### config.mk
export PLATFORM = asap7
export DESIGN_NAME = letter_scroll_seq
export DESIGN_NICKNAME = d
export VERILOG_FILES = /design/src/rtl/letter_scroll_pkg.sv /design/src/rtl/letter_scroll_seq_tick_div.sv /design/src/rtl/letter_scroll_seq.sv
export SDC_FILE = /design/constraint.sdc
export NUM_CORES = 1
export LEC_CHECK = 0
export ABC_AREA = 1
export BUFFER_PORTS_ARGS = -buffer_cell BUFx4_ASAP7_75t_R
export CELL_PAD_IN_SITES_DETAIL_PLACEMENT = 1
export CELL_PAD_IN_SITES_GLOBAL_PLACEMENT = 2
export CORE_MARGIN = 1.2
export CORE_UTILIZATION = 40
export CORNER = BC
export DETAILED_ROUTE_END_ITERATION = 16
export GPL_ROUTABILITY_DRIVEN = 0
export GPL_TIMING_DRIVEN = 0
export MAX_ROUTING_LAYER = M5
export PLACE_DENSITY_LB_ADDON = 0.1
export SLEW_MARGIN = 20
export SYNTH_ARGS = -nofsm -noshare
export SYNTH_HDL_FRONTEND = slang
export SYNTH_SLANG_ARGS = --single-unit
### constraint.sdc
# times in ps, capacitances in fF
create_clock -name clk -period 210 [get_ports clk]
set_input_delay 42 -clock clk [delete_from_list [all_inputs] [get_ports clk]]
set_output_delay 42 -clock clk [all_outputs]
set_load 3 [all_outputs]
### src/rtl/letter_scroll_pkg.sv
// rtl/letter_scroll_pkg.sv - shared types and constants for the letter scroll sequencer
package letter_scroll_pkg;

  typedef enum logic [1:0] {
    IDLE  = 2'd0,
    RUN   = 2'd1,
    PAUSE = 2'd2
  } scroll_state_t;

  localparam int         MSG_LEN    = 16;
  localparam int         OFS_W      = $clog2(MSG_LEN);
  localparam logic [3:0] BLANK_CODE = 4'hF;

endpackage

### src/rtl/letter_scroll_seq_tick_div.sv
// rtl/letter_scroll_seq_tick_div.sv - enabled prescaler with sync clear and terminal-count tick
module tick_div #(
  parameter int DIV = 2
) (
  input  logic clk_i,
  input  logic rst_i,
  input  logic en_i,
  input  logic clr_i,
  output logic tick_o
);

  localparam int CW = (DIV > 1) ? $clog2(DIV) : 1;

  logic [CW-1:0] cnt_q, cnt_d;

  assign tick_o = en_i && (cnt_q == CW'(DIV - 1));

  // Next count: clear has priority, terminal count rolls over, otherwise count when enabled.
  always_comb begin
    cnt_d = cnt_q;
    if (clr_i)       cnt_d = '0;
    else if (tick_o) cnt_d = '0;
    else if (en_i)   cnt_d = cnt_q + CW'(1);
  end

  // Counter register.
  always_ff @(posedge clk_i or posedge rst_i) begin
    if (rst_i) cnt_q <= '0;
    else       cnt_q <= cnt_d;
  end

endmodule

### src/rtl/letter_scroll_seq.sv
// rtl/letter_scroll_seq.sv - scrolling message index and digit-select sequencer for a 7-seg letter decoder
// Optional: LETTER_SCROLL_REV_EN adds input dir for reverse scrolling.
module letter_scroll_seq
  import letter_scroll_pkg::*;
#(
  parameter int NUM_DIGITS = 4,
  parameter int STEP_DIV   = 25_000_000,
  parameter int MUX_DIV    = 50_000
) (
  input  logic                  clk,
  input  logic                  rst,
  input  logic                  start,
  input  logic                  pause,
`ifdef LETTER_SCROLL_REV_EN
  input  logic                  dir,
`endif
  output logic [3:0]            bin,
  output logic [NUM_DIGITS-1:0] digit_sel,
  output logic                  running,
  output logic                  wrap
);

  localparam int IW = (NUM_DIGITS > 1) ? $clog2(NUM_DIGITS) : 1;

  scroll_state_t           state_q, state_d;
  logic [OFS_W-1:0]        offset_q, offset_d;
  logic [IW-1:0]           idx_q, idx_d;
  logic [3:0]              bin_q, bin_d;
  logic [NUM_DIGITS-1:0]   sel_q, sel_d;
  logic                    wrap_q, wrap_d;
  logic                    step_tick, mux_tick;

  // Step prescaler only runs in RUN and is cleared by any (re)start.
  tick_div #(.DIV(STEP_DIV)) u_step_div (
    .clk_i  (clk),
    .rst_i  (rst),
    .en_i   (state_q == RUN),
    .clr_i  (start),
    .tick_o (step_tick)
  );

  // Digit mux prescaler free-runs so the display keeps scanning in every state.
  tick_div #(.DIV(MUX_DIV)) u_mux_div (
    .clk_i  (clk),
    .rst_i  (rst),
    .en_i   (1'b1),
    .clr_i  (1'b0),
    .tick_o (mux_tick)
  );

  // FSM next state: start always lands in RUN and masks a simultaneous pause.
  always_comb begin
    state_d = state_q;
    unique case (state_q)
      IDLE:    if (start) state_d = RUN;
      RUN:     if (start) state_d = RUN;
               else if (pause) state_d = PAUSE;
      PAUSE:   if (start || pause) state_d = RUN;
      default: state_d = IDLE;
    endcase
  end

  // Offset, wrap pulse and digit index; restart beats a coincident step tick.
  always_comb begin
    offset_d = offset_q;
    wrap_d   = 1'b0;
    idx_d    = idx_q;
    if (start) begin
      offset_d = '0;
    end else if (step_tick) begin
`ifdef LETTER_SCROLL_REV_EN
      if (dir) begin
        offset_d = offset_q - OFS_W'(1);
        wrap_d   = (offset_q == '0);
      end else begin
        offset_d = offset_q + OFS_W'(1);
        wrap_d   = (offset_q == '1);
      end
`else
      offset_d = offset_q + OFS_W'(1);
      wrap_d   = (offset_q == '1);
`endif
    end
    if (mux_tick) idx_d = (idx_q == IW'(NUM_DIGITS - 1)) ? '0 : idx_q + IW'(1);
  end

  // Display outputs change together, only at a dwell boundary, so a new offset never appears mid-dwell.
  always_comb begin
    bin_d = bin_q;
    sel_d = sel_q;
    if (state_q == IDLE) begin
      bin_d = BLANK_CODE;
      sel_d = '1;
    end else if (mux_tick) begin
      sel_d = ~(NUM_DIGITS'(1) << idx_q);
      bin_d = offset_q + 4'(idx_q);
    end
  end

  // State and datapath registers.
  always_ff @(posedge clk or posedge rst) begin
    if (rst) begin
      state_q  <= IDLE;
      offset_q <= '0;
      idx_q    <= '0;
      bin_q    <= BLANK_CODE;
      sel_q    <= '1;
      wrap_q   <= 1'b0;
    end else begin
      state_q  <= state_d;
      offset_q <= offset_d;
      idx_q    <= idx_d;
      bin_q    <= bin_d;
      sel_q    <= sel_d;
      wrap_q   <= wrap_d;
    end
  end

  assign bin       = bin_q;
  assign digit_sel = sel_q;
  assign wrap      = wrap_q;
  assign running   = (state_q == RUN);

endmodule

Word level (Yosys, flattened, before mapping). Cells that the tools add are included.

Shift operators: 1. Equal/unequal tests: 9. Divide/modulo/power cells: 0. Reduce and logical (&&, ||, !) cells: 7. Bitwise logic cells: 1. Magnitude comparators: 0. Multiplexer cells: 18. Multiply operators: 0. $add $sub $neg: 5.

Operator list (count): 25-bit 2-to-1 mux (3); 25-bit by 1-bit adder with 25-bit output, second input constant (1); 25-bit equality test, second input constant (1); 4-bit 2-to-1 mux (6); 16-bit by 1-bit adder with 16-bit output, second input constant (1); 16-bit equality test, second input constant (1); 16-bit 2-to-1 mux (1); 2-bit 2-to-1 mux (5); 2-bit case mux with 3 select lines (1); 4-bit by 1-bit adder with 4-bit output, second input constant (1); 4-bit by 2-bit adder with 4-bit output (1); 2-bit equality test, second input constant (2); 4-bit equality test, second input constant (1); 2-bit != test, second input constant (2); 4-bit inverter (1); 2-bit nonzero test (2); 1-bit by 2-bit left shift with 4-bit output, first input constant (1); 3-bit != test, second input constant (1); 3-bit AND reduction (1); 3-bit nonzero test (1); 2-bit by 1-bit adder with 2-bit output, second input constant (1); 2-bit by 1-bit equality test with 1-bit output, second input constant (1); 2-bit zero test (1); 1-bit 2-to-1 mux (2); 2 further kinds (2).

Word-level logic and storage cells: 49. Memory bits (read-only): 0. RAM bits: 0. Bits of input ports: 4. Memories kept: 0. Bits in registers: 58. Bits in latches: 0.

Logic depth before layout (Yosys ltp). Gate-level depths: netlist of the first run.

Depth in word-level cells: 4. Mapped depth: 10.

Modules after synthesis. Synthesis of the first run repeated with hierarchy kept, for this count alone.

Cells, all modules: 423. Area, all modules: 57.285 um^2.

By module, submodules not included: tick_div at u_step_div (times used 1, area an instance 27.571 um^2, cells each 215); tick_div at u_mux_div (times used 1, area an instance 15.615 um^2, cells each 111); letter_scroll_seq (times used 1, area an instance 14.099 um^2, cells each 97).

Worst setup path after synthesis of the first run. OpenSTA, ideal clock, no wires.

Path type: register to register. From: reg state_q[1]. To: reg u_step_div.cnt_q[22]. Setup slack: 14.7 ps. Arrival time: 180.5 ps. Cell stages (with the launch flop): 11. Period minus slack after synthesis: 195.3 ps. Path through: DFFASRHQNx1 > INVx3 > NOR2x2 > INVx5 > NOR2x2 > NAND2x2 > NOR2x2 > AOI21x1 > BUFx6f > OAI21x1 > NOR2x2.

Cells in the longest elaborated chain, start to end: 4. Elaborated cells between the ends (all ways): 5. Classes of those cells: eq/ne: 1; mux: 2; reduce/logical: 2.

RTL lines: start, declared (RTL line letter_scroll_seq.sv:25) `scroll_state_t state_q, state_d;`; start signal, assigned (RTL line letter_scroll_seq.sv:110) `state_q <= state_d;`; 2-bit by 1-bit equality test with 1-bit output (*); via running (RTL line letter_scroll_seq.sv:19) `output logic running,`; 1-bit logical AND (RTL line letter_scroll_seq_tick_div.sv:16) `assign tick_o = en_i && (cnt_q == CW'(DIV - 1));`; 25-bit 2-to-1 mux (RTL line letter_scroll_seq_tick_div.sv:22) `else if (tick_o) cnt_d = '0;`; 25-bit 2-to-1 mux (RTL line letter_scroll_seq_tick_div.sv:21) `if (clr_i) cnt_d = '0;`; end signal, assigned (RTL line letter_scroll_seq_tick_div.sv:29) `else cnt_q <= cnt_d;`; end, declared (RTL line letter_scroll_seq_tick_div.sv:14) `logic [CW-1:0] cnt_q, cnt_d;`.

The timed path passes the listed nets; every way through them passes the cells marked *. A chain may end at the register's enable or synchronous reset.

Worst setup path in the final report of the first run.
From: reg state_q[0]. To: reg u_step_div.cnt_q[22].

Cells in the longest elaborated chain, start to end: 4. Elaborated cells between the ends (all ways): 5. Classes of those cells: eq/ne: 1; mux: 2; reduce/logical: 2.

RTL lines: 2-bit by 1-bit equality test with 1-bit output (*) (RTL line letter_scroll_seq.sv:37) `.en_i (state_q == RUN),`; 1-bit logical AND (RTL line letter_scroll_seq_tick_div.sv:16); 25-bit 2-to-1 mux (RTL line letter_scroll_seq_tick_div.sv:22); 25-bit 2-to-1 mux (RTL line letter_scroll_seq_tick_div.sv:21).

Mark *: on every way between the ends. The rest lies on a longest branch, timed or not.

==> results of run 1 <==
[worst max-delay path by stage]
stage | depth (start not counted) | start | end | slack, ps
after detailed placement | 9 | state_q[0]$_DFFE_PP0P_ | u_step_div.cnt_q[18]$_DFFE_PP0P_ | -4
after CTS | 7 | u_step_div.cnt_q[1]$_DFFE_PP0P_ | u_step_div.cnt_q[13]$_DFFE_PP0P_ | 1
after floorplan | 1 | rst | bin[0]$_DFFE_PP1P_ | 6
after global placement | 2 | rst | bin[1]$_DFFE_PP1P_ | -55
after global routing | 9 | state_q[0]$_DFFE_PP0P_ | u_step_div.cnt_q[22]$_DFFE_PP0P_ | -2
final | 9 | state_q[0]$_DFFE_PP0P_ | u_step_div.cnt_q[22]$_DFFE_PP0P_ | 4
[cells in the mapped netlist (8+ instances only)]
| cell | count |
|---|---|
| AND2x2 | 12 |
| AND3x1 | 16 |
| AO21x1 | 15 |
| AOI21x1 | 8 |
| DFFASRHQNx1 | 58 |
| INVx1 | 51 |
| NAND2x1 | 61 |
| NAND3x1 | 9 |
| NOR2x1 | 50 |
| NOR2x2 | 10 |
| OA21x2 | 10 |
| OAI21x1 | 25 |
| XOR2x2 | 18 |
[state kept, by name (all words and copies together) (netlist names)]
register and count:
idx_q 2, wrap 1, state_q 2, u_step_div.cnt_q 25
digit_sel 4, u_mux_div.cnt_q 16, bin 4, offset_q 4
[layout make-up]
class | count | area (sq um)
clock inverters | 1 | 0.0729
fillers | 907 | 66.2
tie cells | 58 | 2.54
inverters | 55 | 2.57
multi-input cells | 263 | 28.1
repair buffers | 43 | 4.17
clock buffers | 15 | 1.72
flip-flops and latches | 58 | 22.0
plain buffers | 7 | 0.700
well taps | 84 | 2.45
[power by group]
part / internal, mW / switching, mW / total, mW
clock network: 0.197 / 0.155 / 0.351
registers: 0.300 / 0.0165 / 0.316
logic: 0.0999 / 0.136 / 0.236
total: 0.596 / 0.307 / 0.903
[repair_timing]
item                                    4_1_cts  5_1_grt
resized for setup                             0        1
setup buffers                                 4       25
cloned                                        0        1
endpoints found under the setup margin       10       14
pin swaps                                     1        5
[kinds of logic (layout without fill, tap and decap cells)]
family | Yosys count | after routing
XOR/XNOR | 20 | 20
buffers and inverters | 62 | 121
AND/OR/NAND/NOR | 181 | 181
adder cells (fa/ha/maj) | 1 | 1
other | 1 | 58
flip-flops | 58 | 58
AO/OA/AOI/OAI | 61 | 61
[layer usage]
| layer | up-vias | share of wire, % | global-route usage [%] |
|---|---|---|---|
| M3 | 77 | 48 | 12.1 |
| M2 | 1948 | 46 | 15.8 |
| M4 | 21 | 3.9 | 1.46 |
| M7 | - | 0 | - |
| M6 | 0 | 0 | - |
| M1 | 1372 | - | - |
| M5 | 0 | 2.4 | 2.57 |
[metrics by stage]
step                      hold WS, ps  total power [mW]  setup slack (ps)  util, %
after global routing             12.7             0.937             -2.30     49.3
after detailed placement         42.4             0.538             -3.72     45.9
after CTS                        13.1             0.897              1.12     47.5
after global placement           41.3             0.534             -54.5     45.6
final                            14.7             0.903              4.13     49.3
after floorplan                  39.8             0.481              6.26        -
[worst register-to-register path, delay by kind of cell, from the launching register on]
family	cells	stage delay, ps
DFF	1	55
buffers and inverters	2	31
AOI/OAI and AO/OA	2	29
and+or+nand+nor	5	77
==> impl_metrics.py, run 1 <==
metrics = {
    "setup_path": {
        "cp-end-kind": "flop",
        "crit_type": "reg -> reg",
        "reg2reg_slack_ps": 4,
        "slowest_stage": "DFFASRHQNx1",
        "max_stage_delay_ps": 55,
        "worstPathArrival_ps": 238,
        "crit_fanout": 8,
        "reg2regPathDepth": 9,
        "r2r_start": "state_q[0]$_DFFE_PP0P_",
        "rr_endpoint": "u_step_div.cnt_q[22]$_DFFE_PP0P_",
        "cp.required_ps": 242,
        "cp_num_buf_inv": 2,
        "crit_chain": "NOR2x2 > INVx5 > NOR2x2 > NAND2x2 > NOR2x2 > AOI21x1 > BUFx6f > OAI21x1 > NOR2x2",
        "critPathMostFrequentCell": "NOR2x2",
        "critPathTopFamily": "simple AND/OR/NAND/NOR gates",
        "cp-start-kind": "flop",
    },
    "die": {
        "fp-row-count": 42,
        "die_w_um": 13.9,
        "io_pins": 14,
        "coreArea_sq_um": 130,
        "initial_utilization_pct": 40.9,
        "dieHeight_um": 13.9,
        "dieArea_sq_um": 195,
    },
    "drt": {
        "viasPerCell": 5.85,
        "drc_errors": 0,
        "vias": 3418,
        "first_pass_iters": 2,
        "dr_wl_m3_um": 480,
        "ant_nets": 0,
        "wirelength_um": 1000,
        "drt-m2-wl_um": 456,
        "routedWlPerCell_um": 1.71,
        "route.m4.wl_um": 39,
        "drt_iter0_drc": 37,
    },
    "global_route": {
        "grt_pass1_vias": 3247,
        "grt_max_degree": 34,
        "grt-ovfl-total": 0,
        "grt_pass1_wl_um": 1590,
        "grt_usage_pct": 8.48,
    },
    "yosys": {
        "synth_compound_area_share_pct": 12.3,
        "synth_area_leaders": "DFFASRHQNx1, NAND2x1, NOR2x1",
        "ys_ff_latch": 58,
        "ys_seq_area_share_pct": 41.2,
        "async_flop_share_pct": 100,
        "synth_ff_type": "DFFASRHQNx1",
        "synth_cell_types": 32,
        "syn-cell-area_sq_um": 53.3,
        "synth_xor_area_share_pct": 6.01,
        "synth_top_area_cell": "DFFASRHQNx1",
        "ys_warn_count": 1,
        "synth_fa_ha_area_share_pct": 0.383,
        "synth.avg_cell_area_sq_um": 0.139,
        "yosys.area_share.simple_pct": 33.9,
        "synth_top_area_share_pct": 41.2,
        "synth_comb_area_leader": "simple AND/OR/NAND/NOR gates",
        "syn_inst": 384,
    },
    "finish": {
        "finalNonFillerCells": 584,
        "nets": 500,
        "layout_common_cells": "NAND2x1, DFFASRHQNx1, TIEHIx1, NOR2x1, INVx1",
        "drive_gt1_share_pct": 25.8,
        "final_common_cell": "NAND2x1",
        "antenna_cells": 0,
        "syn2layout_area_growth_pct": 20.5,
        "fin_area_sq_um": 64.3,
    },
    "clock_network": {
        "cts_tree": "done",
        "clock_sinks": 58,
        "cts-hold-fix-buffers": 0,
        "clock_latency_ps": 46,
        "cts_max_path_buffers": 2,
        "htreeDepth": 3,
        "cts-root-buf": "BUFx4",
        "path_clk_slew_ps": 15,
        "cts_buffers": 9,
    },
    "timing": {
        "fin_tns_setup_ps": 0,
        "maxSlewHeadroom_pct": 69.6,
        "worstMarginPinSlew_ps": 97.2,
        "rsz0062_at_grt": "yes",
        "fin_crit_sh_pct": 98.0,
        "skew_ps": 2.46,
        "finalSetupViolations": 0,
        "clock.fmax_mhz": 4860,
        "maxSlewViolCount": 0,
        "period_needed_ps": 206,
        "finalHoldViolCount": 0,
    },
    "hold_path": {
        "min_to": "u_step_div.cnt_q[9]$_DFFE_PP0P_",
        "whs_path_depth": 2,
        "worstHoldPathType": "in -> reg",
        "worstHoldStart": "start",
    },
    "status": {
        "status": "finished, final reports clean",
    },
    "power_and_ir_drop": {
        "power.leakage_nw": 32.2,
        "ir_drop_v": 0.00330,
        "power.density_nw_per_um2": 14100,
    },
    "placement": {
        "placed_cell_area_sq_um": 59.8,
        "port_buffers": 12,
        "dpl.cell_count": 538,
        "hpwl_um": 715,
    },
    "run": {
        "maxCapViolCount": 0,
    },
}
No activity file was read; power rests on OpenSTA's default activity.
==> inputs of run 2 (changes only) <==
Settings changed: CORE_UTILIZATION 40 to 39.
Clock period 210 ps to 177 ps, I/O delays scaled along.
==> run 2 against run 1 <==
Compared with the run above: the flow now finishes with violations (negative setup slack); sequential share of layout area is 2.3 points lower; first-iteration DRC count up 41%; sequential cell count is the same; combinational power up 34%; clock power rose by 21%; cell count is 4.8% higher; wire length up 4.9%; utilization increased by 3.0 points; clock skew is 0.21 ps higher; critical path type unchanged; largest power group unchanged; highest routed layer unchanged.
==> impl_metrics.py, run 2 (synthesis results as in run 1) <==
metrics = {
    "status": {
        "status": "finished, violations left",
        "violations": "negative setup slack",
    },
    "setup_path": {
        "slowest_stage": "DFFASRHQNx1",
        "max_stage_delay_ps": 51,
        "setup.worst_path.start": "state_q[1]$_DFFE_PP0P_",
        "crit_fanout": 5,
        "reg2regPathDepth": 10,
        "crit_chain": "INVx3 > NOR2x2 > INVx5 > NOR2x2 > NAND2x2 > NOR2x2 > AOI21x1 > BUFx6f > OAI21x1 > NOR2x2",
        "rr_endpoint": "u_step_div.cnt_q[18]$_DFFE_PP0P_",
        "cp.depth": 10,
        "cp-start-kind": "flop",
        "cp_num_buf_inv": 3,
        "r2r_start": "state_q[1]$_DFFE_PP0P_",
        "cp-end-kind": "flop",
        "critPathTopFamily": "simple AND/OR/NAND/NOR gates",
        "cp-endpoint": "u_step_div.cnt_q[18]$_DFFE_PP0P_",
        "critPathMostFrequentCell": "NOR2x2",
        "cp.required_ps": 209,
        "crit_type": "reg -> reg",
        "reg2reg_slack_ps": -16,
        "worstPathArrival_ps": 225,
    },
    "die": {
        "io_pins": 14,
        "fp-row-count": 42,
        "dieArea_sq_um": 199,
        "initial_utilization_pct": 40.5,
        "die_w_um": 14.1,
        "coreArea_sq_um": 132,
        "dieHeight_um": 14.1,
    },
    "timing": {
        "hold_ws_ps": 7.85,
        "clock.fmax_mhz": 5180,
        "fin_crit_sh_pct": 109,
        "finalSetupViolations": 23,
        "setup_slack_ps": -16.2,
        "maxSlewViolCount": 0,
        "finalHoldViolCount": 0,
        "skew_ps": 2.67,
        "worstMarginPinSlew_ps": 208,
        "maxSlewHeadroom_pct": 35.2,
        "rsz0062_at_grt": "yes",
        "period_needed_ps": 193,
    },
    "power_and_ir_drop": {
        "ir_drop_v": 0.00447,
        "total_power_mw": 1.11,
        "power.leakage_nw": 38.5,
        "power.density_nw_per_um2": 16200,
    },
    "finish": {
        "reg.largest.list": "u_step_div.cnt_q: 25 flops, u_mux_div.cnt_q: 16 flops",
        "drive_gt1_share_pct": 34.3,
        "layout_common_cells": "DFFASRHQNx1, TIEHIx1, BUFx3, NAND2x1",
        "nets": 529,
        "multi_input_area_sq_um": 29.4,
        "n_fill_cell": 923,
        "antenna_cells": 0,
        "regMostFlops": "u_step_div.cnt_q",
        "largest_register_ffs": 25,
        "regArea_sq_um": 22.0,
        "syn2layout_area_growth_pct": 29.0,
    },
    "placement": {
        "dp_slack_ps": -36.8,
        "hpwl_um": 694,
        "port_buffers": 12,
    },
    "drt": {
        "wirelength_um": 1050,
        "drc_errors": 0,
        "drt_iter0_drc": 52,
        "first_pass_iters": 2,
        "viasPerCell": 5.91,
        "routedWlPerCell_um": 1.71,
        "ant_nets": 0,
        "vias": 3614,
    },
    "global_route": {
        "grt_usage_pct": 8.93,
        "grt-ovfl-total": 0,
        "grt_max_degree": 59,
        "grt_pass1_vias": 3427,
        "grt_pass1_wl_um": 1700,
    },
    "clock_network": {
        "cts-root-buf": "BUFx4",
        "clock_sinks": 58,
        "htreeDepth": 3,
        "cts-hold-fix-buffers": 0,
        "clock_latency_ps": 46,
        "cts_max_path_buffers": 2,
        "cts_tree": "done",
        "cts_buffers": 9,
        "path_clk_slew_ps": 15,
    },
    "run": {
        "maxCapViolCount": 0,
    },
    "hold_path": {
        "worstHoldPathType": "in -> reg",
    },
}
## run 2: changes by cell type in the layout (fill, tap and decap cells not counted), moves of 2 or more
cell     change
BUFx2        -2
NAND2x2     +11
NAND2x1     -11
NOR2x1       -5
BUFx3       +21
NAND3x2      +2
NAND3x1      -2
BUFx6f      +10
INVx1        -5
NOR2x2       +5
INVx2        +3
## run 2: area by class of cell
cell class | count | area share (%)
well taps | 84 | 3.56
clock buffers | 14 | 2.48
flip-flops and latches | 58 | 32.0
inverters | 55 | 3.92
tie cells | 58 | 3.69
clock inverters | 1 | 0.106
plain buffers | 7 | 1.10
multi-input cells | 263 | 42.8
repair buffers | 72 | 10.4
## run 2: how the worst min path moves through the flow
stage	from	end	slack (ps)	cells after the start
6_report	start	u_step_div.cnt_q[9]$_DFFE_PP0P_	8	2
5_1_grt	start	u_step_div.cnt_q[9]$_DFFE_PP0P_	6	2
4_1_cts	start	u_step_div.cnt_q[9]$_DFFE_PP0P_	6	2
3_5_place_dp	u_mux_div.cnt_q[0]$_DFF_PP0_	u_mux_div.cnt_q[0]$_DFF_PP0_	40	0
3_3_place_gp	u_mux_div.cnt_q[0]$_DFF_PP0_	u_mux_div.cnt_q[0]$_DFF_PP0_	39	0
2_1_floorplan	u_mux_div.cnt_q[0]$_DFF_PP0_	u_mux_div.cnt_q[0]$_DFF_PP0_	37	0
## run 2: what timing repair did
item                       in CTS  in global routing
pin swaps                      18                 25
setup buffers                  45                 13
cloned                          2                  0
setup endpoints to repair      38                 39
gates resized for setup        16                 16
## run 2: metrics by stage
| step | util, % | setup TNS [ps] | cell area [sq um] | cells |
|---|---|---|---|---|
| 2_1_floorplan | - | -256 | 56.6 | 441 |
| 4_1_cts | 50.8 | -204 | 66.9 | 599 |
| 6_report | 52.2 | -171 | 68.8 | 612 |
| 3_3_place_gp | 45.8 | -714 | 60.3 | 537 |
| 3_5_place_dp | 45.8 | -754 | 60.3 | 537 |
| 5_1_grt | 52.2 | -367 | 68.8 | 612 |
## run 2: worst register-to-register path, stage by stage (launching register included)
cell         delay [ps]
DFFASRHQNx1          51
INVx3                11
NOR2x2               16
INVx5                11
NOR2x2               11
NAND2x2              12
NOR2x2               10
AOI21x1              17
BUFx6f               19
OAI21x1              13
NOR2x2                8
## run 2: power by group
group	switching, mW	total, mW	internal [mW]
registers	0.0195	0.375	0.356
logic	0.178	0.316	0.138
clock network	0.184	0.423	0.239
## run 2: routing by layer
metal  routed length [um]  track usage, %  part of all wire (%)
M2                    472            16.8                    45
M3                    503            12.8                    48
M4                     50            1.73                   4.8
M5                     22            2.30                   2.1
M6                      0               -                     0
M7                      0               -                     0
==> inputs of run 3 (changes only) <==
Settings changed: SKIP_CTS_REPAIR_TIMING set to 1, SKIP_LAST_GASP set to 1.
==> run 3 against run 2 <==
Compared with the run above: the run still ends with negative setup slack unresolved; final area barely moved; critical path depth did not move; worst setup slack got worse by 7.8 ps; first-iteration DRC count rose by 13%; cell count rose by 0.65%; via count rose by 0.72%.
==> impl_metrics.py, run 3 (synthesis results as in run 1) <==
metrics = {
    "timing": {
        "finalHoldViolCount": 0,
        "skew_ps": 2.37,
        "rsz0062_at_grt": "yes",
        "setup_slack_ps": -24.1,
        "fin_tns_setup_ps": -473,
        "maxSlewViolCount": 0,
        "clock.fmax_mhz": 4970,
        "period_needed_ps": 201,
        "finalSetupViolations": 37,
        "maxSlewHeadroom_pct": 36.5,
        "fin_crit_sh_pct": 114,
        "worstMarginPinSlew_ps": 203,
    },
    "finish": {
        "reg.largest.list": "u_step_div.cnt_q: 25 flops, u_mux_div.cnt_q: 16 flops",
        "antenna_cells": 0,
        "regMostFlops": "u_step_div.cnt_q",
        "drive_gt1_share_pct": 34.2,
        "n_fill_cell": 924,
        "largest_register_ffs": 25,
        "layout_common_cells": "BUFx3, DFFASRHQNx1, TIEHIx1, NAND2x1",
        "multi_input_area_sq_um": 29.3,
        "nets": 533,
        "final_common_cell": "BUFx3",
        "syn2layout_area_growth_pct": 28.9,
        "regArea_sq_um": 22.0,
        "fin_area_sq_um": 68.7,
    },
    "drt": {
        "viasPerCell": 5.91,
        "ant_nets": 0,
        "drt_iter0_drc": 59,
        "routedWlPerCell_um": 1.65,
        "vias": 3640,
        "first_pass_iters": 2,
        "wirelength_um": 1020,
        "drc_errors": 0,
    },
    "power_and_ir_drop": {
        "total_power_mw": 1.12,
        "internal_power_mw": 0.743,
        "power.density_nw_per_um2": 16300,
        "power.leakage_nw": 37.7,
        "share_seq_of_total_power_pct": 33.6,
        "ir_drop_v": 0.00448,
        "pwr-share-comb_pct": 28.8,
        "power_frac_clock_pct": 37.6,
        "sw_frac_of_total_pct": 33.9,
        "switchingPower_mw": 0.381,
    },
    "clock_network": {
        "cts_buffers": 9,
        "clock_latency_ps": 46,
        "path_clk_slew_ps": 15,
        "htreeDepth": 3,
        "cts_max_path_buffers": 2,
        "cts-root-buf": "BUFx4",
        "cts_tree": "done",
        "clock_sinks": 58,
    },
    "die": {
        "dieArea_sq_um": 199,
        "coreArea_sq_um": 132,
        "dieHeight_um": 14.1,
        "io_pins": 14,
        "initial_utilization_pct": 40.5,
        "fp-row-count": 42,
        "die_w_um": 14.1,
    },
    "global_route": {
        "grt_usage_pct": 8.16,
        "grt_pass1_vias": 3156,
        "gr-usage-m2_pct": 15.6,
        "grt_max_degree": 59,
        "grt_util_m3_pct": 11.3,
        "grtUsagem4_pct": 1.67,
        "grt_pass1_wl_um": 1570,
        "grt-ovfl-total": 0,
        "gr-max-usage-layer": "M2",
    },
    "status": {
        "violations": "negative setup slack",
        "status": "finished, violations left",
    },
    "setup_path": {
        "cp-start-kind": "flop",
        "cp.required_ps": 209,
        "crit_fanout": 6,
        "crit_type": "reg -> reg",
        "worstPathArrival_ps": 233,
        "cp-end-kind": "flop",
    },
    "placement": {
        "placed_cell_area_sq_um": 60.3,
        "port_buffers": 12,
        "hpwl_um": 694,
    },
    "hold_path": {
        "worstHoldPathType": "in -> reg",
    },
    "run": {
        "maxCapViolCount": 0,
    },
}
==> run 3: cell types whose count changed in the layout (fill, tap and decap cells not counted), sizes merged <==
cell	previous run	this run
BUF	93	96
NOR2	60	61
==> run 3: power by group through the flow <==
| stage | clock [mW] | sequential, mW | combinational (mW) |
|---|---|---|---|
| finish | 0.423 | 0.377 | 0.324 |
| detailed placement | 0 | 0.388 | 0.262 |
| global route | 0.449 | 0.379 | 0.341 |
| CTS | 0.430 | 0.380 | 0.262 |
| global placement | 0 | 0.388 | 0.261 |
| floorplan | 0 | 0.386 | 0.201 |
==> run 3: stage by stage <==
stage | hold WS (ps) | std cells | util, % | worst slack (ps)
after floorplan | 37.4 | 441 | - | -18.3
after CTS | 6.71 | 552 | 47.1 | -39.9
after global routing | 5.49 | 616 | 52.2 | -30.6
after global placement | 39.1 | 537 | 45.8 | -35.7
after detailed placement | 39.9 | 537 | 45.8 | -36.8
final | 8.11 | 616 | 52.2 | -24.1
==> run 3: final timing paths <==
path	to	start	depth (start not counted)	slack, ps
min in group asynchronous	u_step_div.cnt_q[1]$_DFFE_PP0P_	rst	2	40
worst min-delay path	u_step_div.cnt_q[9]$_DFFE_PP0P_	start	2	8
worst max-delay path	u_step_div.cnt_q[18]$_DFFE_PP0P_	state_q[1]$_DFFE_PP0P_	10	-24
worst max register to register	u_step_div.cnt_q[18]$_DFFE_PP0P_	state_q[1]$_DFFE_PP0P_	10	-24
max in group asynchronous	digit_sel[1]$_DFFE_PP1P_	rst	2	69
worst min register to register	bin[3]$_DFFE_PP1P_	bin[3]$_DFFE_PP1P_	3	49
==> run 3: metal layers <==
layer | routed length, um | share of wire [%]
M7 | 0 | 0
M6 | 0 | 0
M5 | 22 | 2.2
M4 | 50 | 4.9
M3 | 495 | 49
M2 | 450 | 44
==> run 3: area by class of cell <==
type / instances / share of cell area, %
buffer: 7 / 1.27
clock buffer: 14 / 2.48
clock inverter: 1 / 0.106
inverter: 55 / 3.95
multi-input combinational: 264 / 42.7
sequential: 58 / 32.0
tap: 84 / 3.56
tie: 58 / 3.69
timing repair buffer: 75 / 10.3
==> run 3: critical path: stages (launching register included) <==
cell	delay, ps
DFFASRHQNx1	52
INVx3	11
NOR2x2	18
INVx5	13
NOR2x2	12
NAND2x2	13
NOR2x2	9
AOI21x1	15
BUFx6f	18
OAI21x1	12
NOR2x2	8
